$ cat config.mk
export PLATFORM = ihp-sg13g2
export DESIGN_NAME = spixel_draw_sched
export DESIGN_NICKNAME = d
export VERILOG_FILES = /design/src/rtl/spixel_draw_sched.sv
export SDC_FILE = /design/constraint.sdc
export NUM_CORES = 1
export LEC_CHECK = 0
export BUFFER_PORTS_ARGS = -buffer_cell sg13g2_buf_2
export CORE_MARGIN = 20
export CORE_UTILIZATION = 38
export CTS_BUF_LIST = sg13g2_buf_2 sg13g2_buf_4 sg13g2_buf_8
export CTS_CLUSTER_SIZE = 8
export DETAILED_ROUTE_END_ITERATION = 10
export PLACE_DENSITY = 0.66
export SETUP_SLACK_MARGIN = 0.4
export SLEW_MARGIN = 20
export SYNTH_ARGS = -nofsm -noshare
export SYNTH_HDL_FRONTEND = slang
export SYNTH_SLANG_ARGS = --single-unit
$ cat constraint.sdc
create_clock -name clk -period 1.8 [get_ports clk]
set_clock_uncertainty 0.05 [all_clocks]
set_input_delay 0.54 -clock clk [delete_from_list [all_inputs] [get_ports clk]]
set_output_delay 0.54 -clock clk [all_outputs]
set_load 0.05 [all_outputs]
$ cat src/rtl/spixel_draw_sched.sv
// spixel_draw_sched: queue head/tail/apple/clear draw requests and issue them one at a time to draw_superpixel
module spixel_draw_sched #(
    parameter int H_LOGIC_WIDTH = 5,
    parameter int V_LOGIC_WIDTH = 5,
    parameter int H_LOGIC_MAX = 31,
    parameter int V_LOGIC_MAX = 23,
    parameter int COLOR_ID_WIDTH = 8,
    parameter logic [COLOR_ID_WIDTH-1:0] BG_COLOR = 8'h0f,
    parameter logic [COLOR_ID_WIDTH-1:0] APPLE_COLOR = 8'hf9
) (
    input  logic clk,
    input  logic rst_n,
    input  logic head_vld,
    input  logic [H_LOGIC_WIDTH-1:0] head_x,
    input  logic [V_LOGIC_WIDTH-1:0] head_y,
    input  logic [COLOR_ID_WIDTH-1:0] head_color,
    input  logic tail_vld,
    input  logic [H_LOGIC_WIDTH-1:0] tail_x,
    input  logic [V_LOGIC_WIDTH-1:0] tail_y,
    input  logic apple_vld,
    input  logic [H_LOGIC_WIDTH-1:0] apple_x,
    input  logic [V_LOGIC_WIDTH-1:0] apple_y,
    input  logic clr_start,
    input  logic idone,
    output logic [H_LOGIC_WIDTH-1:0] ox,
    output logic [V_LOGIC_WIDTH-1:0] oy,
    output logic [COLOR_ID_WIDTH-1:0] odata,
    output logic odata_vld,
    output logic busy,
    output logic clr_done,
    output logic [2:0] ovf
);
    typedef enum logic [2:0] {IDLE, ISSUE, WAIT, CLR_ISSUE, CLR_WAIT} state_t;
    state_t state, state_d;
    logic hp, tp, ap, cp;
    logic [H_LOGIC_WIDTH-1:0] hx, tx, ax, cx, cx_n;
    logic [V_LOGIC_WIDTH-1:0] hy, ty, ay, cy, cy_n;
    logic [COLOR_ID_WIDTH-1:0] hc;
    logic take_h, take_t, take_a, clr_go, clr_adv, clr_fin, cx_last, cy_last;

    assign cx_last = cx == H_LOGIC_WIDTH'(H_LOGIC_MAX);
    assign cy_last = cy == V_LOGIC_WIDTH'(V_LOGIC_MAX);
    assign cx_n = cx_last ? '0 : cx + 1'b1;
    assign cy_n = cx_last ? cy + 1'b1 : cy;
    assign odata_vld = state == ISSUE || state == CLR_ISSUE;
    assign busy = state != IDLE || hp || tp || ap || cp;

    // state register
    always_ff @(posedge clk) begin
        if (!rst_n) state <= IDLE;
        else state <= state_d;
    end

    // next state and slot selection; clear outranks tail, head, apple
    always_comb begin
        state_d = state;
        take_h = 1'b0;
        take_t = 1'b0;
        take_a = 1'b0;
        clr_go = 1'b0;
        clr_adv = 1'b0;
        clr_fin = 1'b0;
        case (state)
            IDLE: begin
                clr_go = cp;
                take_t = !cp && tp;
                take_h = !cp && !tp && hp;
                take_a = !cp && !tp && !hp && ap;
                state_d = cp ? CLR_ISSUE : (tp || hp || ap) ? ISSUE : IDLE;
            end
            ISSUE: state_d = WAIT;
            WAIT: state_d = idone ? IDLE : WAIT;
            CLR_ISSUE: state_d = CLR_WAIT;
            CLR_WAIT: begin
                clr_fin = idone && cx_last && cy_last;
                clr_adv = idone && !(cx_last && cy_last);
                state_d = clr_fin ? IDLE : clr_adv ? CLR_ISSUE : CLR_WAIT;
            end
            default: state_d = IDLE;
        endcase
    end

    // pending slots; a capture wins over a same-edge consume and only flags a true overwrite
    always_ff @(posedge clk) begin
        if (!rst_n) begin
            {hp, tp, ap, cp} <= '0;
            {hx, hy, hc, tx, ty, ax, ay} <= '0;
            ovf <= '0;
        end else begin
            if (head_vld) {hp, hx, hy, hc} <= {1'b1, head_x, head_y, head_color};
            else if (take_h) hp <= 1'b0;
            if (tail_vld) {tp, tx, ty} <= {1'b1, tail_x, tail_y};
            else if (take_t) tp <= 1'b0;
            if (apple_vld) {ap, ax, ay} <= {1'b1, apple_x, apple_y};
            else if (take_a) ap <= 1'b0;
            if (clr_start && !cp) cp <= 1'b1;
            else if (clr_fin) cp <= 1'b0;
            ovf <= ovf | {apple_vld && ap && !take_a, tail_vld && tp && !take_t, head_vld && hp && !take_h};
        end
    end

    // draw outputs and clear sweep counters, which ox/oy mirror during a clear
    always_ff @(posedge clk) begin
        if (!rst_n) begin
            {ox, oy, odata, cx, cy} <= '0;
            clr_done <= 1'b0;
        end else begin
            clr_done <= clr_fin;
            if (take_t) {ox, oy, odata} <= {tx, ty, BG_COLOR};
            else if (take_h) {ox, oy, odata} <= {hx, hy, hc};
            else if (take_a) {ox, oy, odata} <= {ax, ay, APPLE_COLOR};
            else if (clr_go) {ox, oy, odata, cx, cy} <= {{(H_LOGIC_WIDTH+V_LOGIC_WIDTH){1'b0}}, BG_COLOR, {(H_LOGIC_WIDTH+V_LOGIC_WIDTH){1'b0}}};
            else if (clr_adv) {ox, oy, cx, cy} <= {cx_n, cy_n, cx_n, cy_n};
        end
    end
endmodule
==> results of run 1 <==
## through the flow
| stage | utilization (%) | hold WS, ns | setup WS, ns |
|---|---|---|---|
| after floorplan | - | 0.216 | 0.470 |
| after global placement | 46.2 | 0.223 | 0.308 |
| after detailed placement | 46.2 | 0.231 | 0.215 |
| after CTS | 49.7 | 0.241 | 0.225 |
| after global routing | 51.1 | 0.254 | 0.118 |
| final | 51.1 | 0.236 | 0.201 |
## cell families (layout without fill, tap and decap cells)
family,count (synthesis),count (layout)
buffers and inverters,41,177
XOR/XNOR,19,19
multiplexers,1,1
AO/OA/AOI/OAI,118,118
other,1,77
flip-flops,77,77
AND/OR/NAND/NOR,194,194
## cell type report
type	count	area [um2]
fill	1071	8870
sequential	77	3790
multi-input combinational	332	3150
timing repair buffer	146	1320
tie	77	559
clock buffer	17	392
inverter	11	59.9
clock inverter	3	16.3
## layout by cell type, fill, tap and decap left out, drive strengths merged
master,Yosys,final
nor4,3,3
nand3,14,14
a221oi,5,5
tiehi,1,77
dfrbpq,77,77
or3,3,3
xor2,8,8
xnor2,11,11
nand2b,51,51
nor3,10,10
nor2b,6,6
nand4,6,6
and2,7,7
nor2,32,32
buf,30,163
a22oi,6,6
or2,3,3
or4,1,1
inv,11,14
and4,1,1
a21o,5,5
mux2,1,1
nand2,53,53
o21ai,31,31
and3,4,4
a21oi,71,71
## how the worst min path moves through the flow
| stage | start | to | slack, ns | cells past startpoint |
|---|---|---|---|---|
| after floorplan | hc[0] | odata[0] | 0.22 | 2 |
| final | ovf[0] | ovf[0] | 0.24 | 2 |
| after detailed placement | ovf[0] | ovf[0] | 0.23 | 2 |
| after CTS | ovf[0] | ovf[0] | 0.24 | 2 |
| after global routing | ovf[0] | ovf[0] | 0.25 | 2 |
| after global placement | ovf[0] | ovf[0] | 0.22 | 2 |
## cells in the mapped netlist
master	n	area share [%]
sg13g2_buf_8	1	0.33
sg13g2_buf_4	3	0.60
sg13g2_a21oi_2	1	0.20
sg13g2_xor2_1	8	1.6
sg13g2_and2_1	7	0.88
sg13g2_nand2b_1	51	6.4
sg13g2_tiehi	1	0.10
sg13g2_buf_2	3	0.38
sg13g2_nor3_2	3	0.68
sg13g2_nand4_1	6	0.91
sg13g2_or3_1	1	0.18
sg13g2_or2_1	3	0.38
sg13g2_dfrbpq_1	77	52
sg13g2_a21oi_1	70	8.8
sg13g2_nor4_1	3	0.45
sg13g2_mux2_1	1	0.25
sg13g2_nor2b_1	6	0.75
sg13g2_a21o_1	5	0.88
sg13g2_nand2_1	53	5.3
sg13g2_a221oi_1	5	1.0
sg13g2_and3_1	4	0.70
sg13g2_nand3_1	14	1.8
sg13g2_xnor2_1	11	2.2
sg13g2_inv_1	11	0.83
sg13g2_and4_1	1	0.20
sg13g2_buf_1	23	2.3
sg13g2_nor3_1	7	0.88
sg13g2_or3_2	2	0.40
sg13g2_nor2_1	32	3.2
sg13g2_or4_1	1	0.20
sg13g2_o21ai_1	31	3.9
sg13g2_a22oi_1	6	0.90
## metal layers
layer   track usage (%)  routed length [um]  vias to the layer above
Metal5                0                   0                        -
Metal4           0.0866                 590                        0
Metal3             11.0                6850                      107
Metal2             16.6                8450                     1637
Metal1                -                   -                     1935
## repair_timing
item                                    CTS  global route
endpoints found under the setup margin   16            33
hold endpoints to repair                  0             0
pin swaps                                 6            19
cloned                                    0             0
setup buffers                            22            20
hold buffers                              0             0
gates resized for setup                  16            24
## sequential cells by signal, summed over array words and instances, names as in the netlist, 3 cells and up
name   flops
ovf        3
cx         5
hy         5
ay         5
ax         5
hx         5
ty         5
odata      8
ox         5
cy         5
oy         5
state      3
tx         5
hc         8
## worst max-delay path: stages (launching register included)
cell             delay (ns)
sg13g2_dfrbpq_2        0.19
sg13g2_or3_1           0.18
sg13g2_nor2_2          0.10
sg13g2_nand2_2         0.09
sg13g2_buf_8           0.11
## power by group through the flow
| stage | Combinational, mW | Clock, mW | Sequential, mW |
|---|---|---|---|
| 2_1_floorplan | 0.344 | 0 | 2.69 |
| 3_3_place_gp | 0.664 | 0 | 2.58 |
| 3_5_place_dp | 0.675 | 0 | 2.59 |
| 4_1_cts | 0.742 | 1.14 | 2.56 |
| 5_1_grt | 0.923 | 1.21 | 2.57 |
| 6_report | 0.853 | 1.12 | 2.56 |
==> summary.json, run 1 <==
{
  "later_pin_clock_latency_in_the_skew_report": {"value": 0.34, "unit": "ns"},
  "power_dissipated_by_switching_net_loads": {"value": 1.03, "unit": "mW"},
  "cts.root.buffer_cell": {"value": "sg13g2_buf_4"},
  "post_synth_instance_area": {"value": 0.00721, "unit": "mm2"},
  "syn-instance-count": {"value": 451},
  "design.final.nets": {"value": 707},
  "synth_comb_area_leader": {"value": "simple AND/OR/NAND/NOR gates"},
  "path_max_fanout": {"value": 3},
  "place_area": {"value": 0.00839, "unit": "mm2"},
  "path_clk_slew": {"value": 0.03, "unit": "ns"},
  "yosys_register_bits": {"value": 77},
  "layout_min_cycle_time": {"value": 1.60, "unit": "ns"},
  "synth_compound_gate_area_share": {"value": 15.7, "unit": "%"},
  "die_area": {"value": 0.0316, "unit": "mm2"},
  "port_buffers": {"value": 68},
  "row_count": {"value": 35},
  "drv_cap": {"value": 0},
  "fraction_of_layout_instances_using_a_drive_strength_above_1": {"value": 19.2, "unit": "%"},
  "antenna-diode-count": {"value": 0},
  "power_frac_clock": {"value": 24.8, "unit": "%"},
  "start_util": {"value": 39.7, "unit": "%"},
  "power_density": {"value": 488, "unit": "mW/mm2"},
  "drc": {"value": 0},
  "required": {"value": 1.21, "unit": "ns"},
  "seqPwrFrac": {"value": 56.4, "unit": "%"},
  "comb_power_share": {"value": 18.8, "unit": "%"},
  "setup_viol": {"value": 0},
  "reg2reg_from": {"value": "state[2]"},
  "num_io_pins": {"value": 69},
  "antenna_violating_nets_post_route": {"value": 0},
  "routabilityCongestion": {"value": 0.513},
  "critical_path.reg2reg.endpoint": {"value": "ox[3]"},
  "tightest_slew": {"value": 0.253, "unit": "ns"},
  "sw_frac_of_total": {"value": 22.7, "unit": "%"},
  "max_buffers_root_to_sink": {"value": 2},
  "ir_drop": {"value": 0.00354, "unit": "V"},
  "tritoncts_num_sinks": {"value": 77},
  "power_report.internal_total": {"value": 3.51, "unit": "mW"},
  "hold_violations": {"value": 0},
  "vias_in_the_first_global_route": {"value": 3701},
  "wire_per_inst": {"value": 24.0, "unit": "um"},
  "postRouteWirelength": {"value": 15.9, "unit": "mm"},
  "tapCellCount": {"value": 0},
  "grt_pass1_wl": {"value": 23.7, "unit": "mm"},
  "avgViaCountPerCell": {"value": 5.55},
  "cts_made_buffers": {"value": 17},
  "synth-xor-area-share": {"value": 3.82, "unit": "%"},
  "run_status": {"value": "finished with violations"},
  "syn_area_per_cell": {"value": 16.0, "unit": "um2"},
  "fmax": {"value": 625, "unit": "MHz"},
  "p_leak": {"value": 598, "unit": "nW"},
  "r2r_slack": {"value": 0.24, "unit": "ns"},
  "timing.final.crit_share": {"value": 88.8, "unit": "%"},
  "die-height": {"value": 178, "unit": "um"},
  "totalNegativeSetupSlack": {"value": 0, "unit": "ns"},
  "placeableCoreArea": {"value": 0.0182, "unit": "mm2"},
  "failed_checks": {"value": "max-fanout violations"},
  "cp-startpoint": {"value": "state[2]"},
  "cts.htree.levels": {"value": 4},
  "synth.distinct_cells": {"value": 32},
  "hold_path_class": {"value": "reg2reg"},
  "antenna_found_initial": {"value": 0},
  "post_synth_and_or_nand_nor_area_fraction": {"value": 23.4, "unit": "%"},
  "timing_worst_setup_path_type": {"value": "reg2out"},
  "synth.area.mux_share": {"value": 0.252, "unit": "%"},
  "hpwl": {"value": 11.7, "unit": "mm"},
  "cp-start-kind": {"value": "flip-flop"},
  "stdcell_count": {"value": 663},
  "grt_overflow_total": {"value": 0},
  "total_power_of_the_final_layout": {"value": 4.54, "unit": "mW"},
  "flow.area_growth_from_synthesis": {"value": 28.8, "unit": "%"},
  "place.detailed.instances": {"value": 601},
  "worstSetupEndpointType": {"value": "output port"},
  "drv_fanout": {"value": 1},
  "worst_setup_path_endpoint": {"value": "busy"},
  "drt-pass1-iter-count": {"value": 4},
  "synth-warning-count": {"value": 1},
  "timing.final.max_slew_violations": {"value": 0},
  "clock_tree_from_tritoncts": {"value": "done"},
  "grt_setup_unrepaired": {"value": "yes"},
  "timing.reg2reg.worst_path_depth": {"value": 14},
  "critical_path_arrival": {"value": 1.01, "unit": "ns"},
  "initialDrtViolationCount": {"value": 253},
  "chipWidth": {"value": 178, "unit": "um"},
  "vias": {"value": 3679},
  "seq_area_frac_synth": {"value": 52.3, "unit": "%"},
  "grt_max_degree": {"value": 17},
  "finalInstanceArea": {"value": 0.00929, "unit": "mm2"},
  "grt_use_total": {"value": 6.76, "unit": "%"},
  "slew_headroom": {"value": 89.9, "unit": "%"}
}
Note: power is estimated with default switching activity, not from simulation.
==> run 2: changes to the inputs <==
- CELL_PAD_IN_SITES_DETAIL_PLACEMENT: unset -> 1
- CELL_PAD_IN_SITES_GLOBAL_PLACEMENT: unset -> 1
- PLACE_DENSITY: 0.66 -> unset
- PLACE_DENSITY_LB_ADDON: unset -> 0.08
==> summary.json, run 2 (synthesis gave the netlist of run 1 again) <==
{
  "vias": {"value": 3563},
  "worstSetupEndpointType": {"value": "output port"},
  "layout_min_cycle_time": {"value": 1.57, "unit": "ns"},
  "timing.reg2reg.worst_path_depth": {"value": 6},
  "dpl_worst_slack": {"value": 0.309, "unit": "ns"},
  "totalNegativeSetupSlack": {"value": 0, "unit": "ns"},
  "fmax": {"value": 636, "unit": "MHz"},
  "grt_overflow_total": {"value": 0},
  "cts_made_buffers": {"value": 17},
  "avgViaCountPerCell": {"value": 5.41},
  "grt_setup_unrepaired": {"value": "yes"},
  "later_pin_clock_latency_in_the_skew_report": {"value": 0.34, "unit": "ns"},
  "hold-path-endpoint": {"value": "ovf[0]"},
  "hold_start": {"value": "ovf[0]"},
  "cp-startpoint": {"value": "state[1]"},
  "cpLargestDelayFamily": {"value": "simple AND/OR/NAND/NOR gates"},
  "flow.area_growth_from_synthesis": {"value": 28.0, "unit": "%"},
  "reg2reg_from": {"value": "tp"},
  "r2r_slack": {"value": 0.35, "unit": "ns"},
  "critical_path_arrival": {"value": 0.98, "unit": "ns"},
  "total_power_of_the_final_layout": {"value": 4.52, "unit": "mW"},
  "drv_fanout": {"value": 1},
  "power_dissipated_by_switching_net_loads": {"value": 1.05, "unit": "mW"},
  "power_density": {"value": 490, "unit": "mW/mm2"},
  "required": {"value": 1.21, "unit": "ns"},
  "port_buffers": {"value": 68},
  "grt_use_total": {"value": 7.24, "unit": "%"},
  "chipWidth": {"value": 178, "unit": "um"},
  "timing.final.crit_share": {"value": 87.3, "unit": "%"},
  "cpMaxStageDelayCell": {"value": "sg13g2_dfrbpq_2"},
  "critPathBufInv": {"value": 1},
  "vias_in_the_first_global_route": {"value": 3839},
  "slew_headroom": {"value": 86.3, "unit": "%"},
  "start_util": {"value": 39.7, "unit": "%"},
  "hpwl": {"value": 12.8, "unit": "mm"},
  "antenna-diode-count": {"value": 0},
  "path_cells": {"value": "or3_1 -> nor2_2 -> nand2_2 -> buf_8"},
  "max_buffers_root_to_sink": {"value": 2},
  "metal3WireLength": {"value": 7.21, "unit": "mm"},
  "cp-start-kind": {"value": "flip-flop"},
  "fraction_of_layout_instances_using_a_drive_strength_above_1": {"value": 18.8, "unit": "%"},
  "p_leak": {"value": 534, "unit": "nW"},
  "die-height": {"value": 178, "unit": "um"},
  "num_io_pins": {"value": 69},
  "placeableCoreArea": {"value": 0.0182, "unit": "mm2"},
  "ir_drop": {"value": 0.00683, "unit": "V"},
  "antenna_found_initial": {"value": 0},
  "antenna_violating_nets_post_route": {"value": 0},
  "grt_pass1_wl": {"value": 25.5, "unit": "mm"},
  "power_report.internal_total": {"value": 3.47, "unit": "mW"},
  "die_area": {"value": 0.0316, "unit": "mm2"},
  "initialDrtViolationCount": {"value": 162},
  "critical_path.reg2reg.endpoint": {"value": "odata[7]"},
  "row_count": {"value": 35},
  "run_status": {"value": "finished with violations"},
  "routabilityCongestion": {"value": 0.512},
  "seqPwrFrac": {"value": 56.6, "unit": "%"},
  "tritoncts_num_sinks": {"value": 77},
  "slowest_delay": {"value": 0.19, "unit": "ns"},
  "detailroute.wirelength.metal4": {"value": 281, "unit": "um"},
  "grt_max_degree": {"value": 17},
  "wl_metal2": {"value": 9.33, "unit": "mm"},
  "tightest_slew": {"value": 0.345, "unit": "ns"},
  "drc": {"value": 0},
  "postRouteWirelength": {"value": 16.8, "unit": "mm"},
  "power_frac_clock": {"value": 25.5, "unit": "%"},
  "mostFrequentLayoutCells": {"value": "sg13g2_tiehi, sg13g2_buf_2, sg13g2_dfrbpq_1"},
  "cts.root.buffer_cell": {"value": "sg13g2_buf_4"},
  "tapCellCount": {"value": 0},
  "failed_checks": {"value": "max-fanout violations"},
  "sw_frac_of_total": {"value": 23.2, "unit": "%"},
  "hold_violations": {"value": 0},
  "cts.htree.levels": {"value": 4},
  "min_delay_path_depth": {"value": 2},
  "timing_worst_setup_path_type": {"value": "reg2out"},
  "setup_viol": {"value": 0},
  "path_max_fanout": {"value": 2},
  "timing.final.max_slew_violations": {"value": 0},
  "finalHoldWorstSlack": {"value": 0.235, "unit": "ns"},
  "fillerInstances": {"value": 1297},
  "drt-pass1-iter-count": {"value": 4},
  "clock_tree_from_tritoncts": {"value": "done"},
  "hold_path_class": {"value": "reg2reg"},
  "comb_power_share": {"value": 17.9, "unit": "%"},
  "drv_cap": {"value": 0},
  "design.final.nets": {"value": 702},
  "wire_per_inst": {"value": 25.6, "unit": "um"},
  "worst_slack": {"value": 0.228, "unit": "ns"},
  "path_clk_slew": {"value": 0.04, "unit": "ns"}
}
[run 2: cell types whose count changed in the layout (fill, tap and decap cells not counted), sizes merged]
cell,previous run,this run
buf,163,158
[run 2: worst reg2reg max path, stage delays in order (launching register included)]
cell	delay [ns]
sg13g2_dfrbpq_1	0.22
sg13g2_nor2_1	0.30
sg13g2_and3_1	0.29
sg13g2_buf_1	0.21
sg13g2_a21o_1	0.12
sg13g2_o21ai_1	0.06
sg13g2_a21oi_1	0.08
[run 2: per-stage QoR]
step           util [%]  instance area (um2)  std cells
2_1_floorplan         -                 7770        527
3_3_place_gp       46.3                 8420        605
3_5_place_dp       46.3                 8420        605
4_1_cts            49.5                 8980        640
5_1_grt            50.8                 9230        658
6_report           50.8                 9230        658
[run 2: final cells by class]
type	instances	area [um2]	share of cell area [%]
Tie cell	77	559	6.06
Timing Repair Buffer	141	1260	13.6
Sequential cell	77	3780	41.0
Clock inverter	3	16.3	0.177
Clock buffer	17	392	4.25
Multi-Input combinational cell	332	3160	34.3
Inverter	11	59.9	0.649
[run 2: power groups by stage]
stage / combinational [mW] / sequential (mW) / clock, mW
2_1_floorplan: 0.344 / 2.69 / 0
3_3_place_gp: 0.687 / 2.58 / 0
3_5_place_dp: 0.703 / 2.58 / 0
5_1_grt: 0.885 / 2.57 / 1.25
6_report: 0.809 / 2.56 / 1.15
4_1_cts: 0.753 / 2.56 / 1.18
[run 2: layer usage]
| metal | track usage [%] | vias up | share of wire [%] |
|---|---|---|---|
| Metal1 | - | 1926 | - |
| Metal2 | 18.2 | 1592 | 55 |
| Metal3 | 11.5 | 43 | 43 |
| Metal4 | 0 | 2 | 1.7 |
| Metal5 | 0 | - | 0.095 |
[run 2: timing repair]
| item | CTS | global route |
|---|---|---|
| setup buffers | 15 | 18 |
| hold buffers | 0 | 0 |
| resized for setup | 11 | 22 |
| endpoints found under the setup margin | 25 | 33 |
| pin swaps | 5 | 6 |
[run 2: how the worst max path moves through the flow]
| stage | end | slack [ns] | depth (start not counted) |
|---|---|---|---|
| 6_report | busy | 0.23 | 4 |
| 2_1_floorplan | busy | 0.47 | 4 |
| 3_3_place_gp | cp | 0.33 | 6 |
| 4_1_cts | busy | 0.24 | 4 |
| 5_1_grt | busy | 0.17 | 4 |
| 3_5_place_dp | cp | 0.31 | 6 |
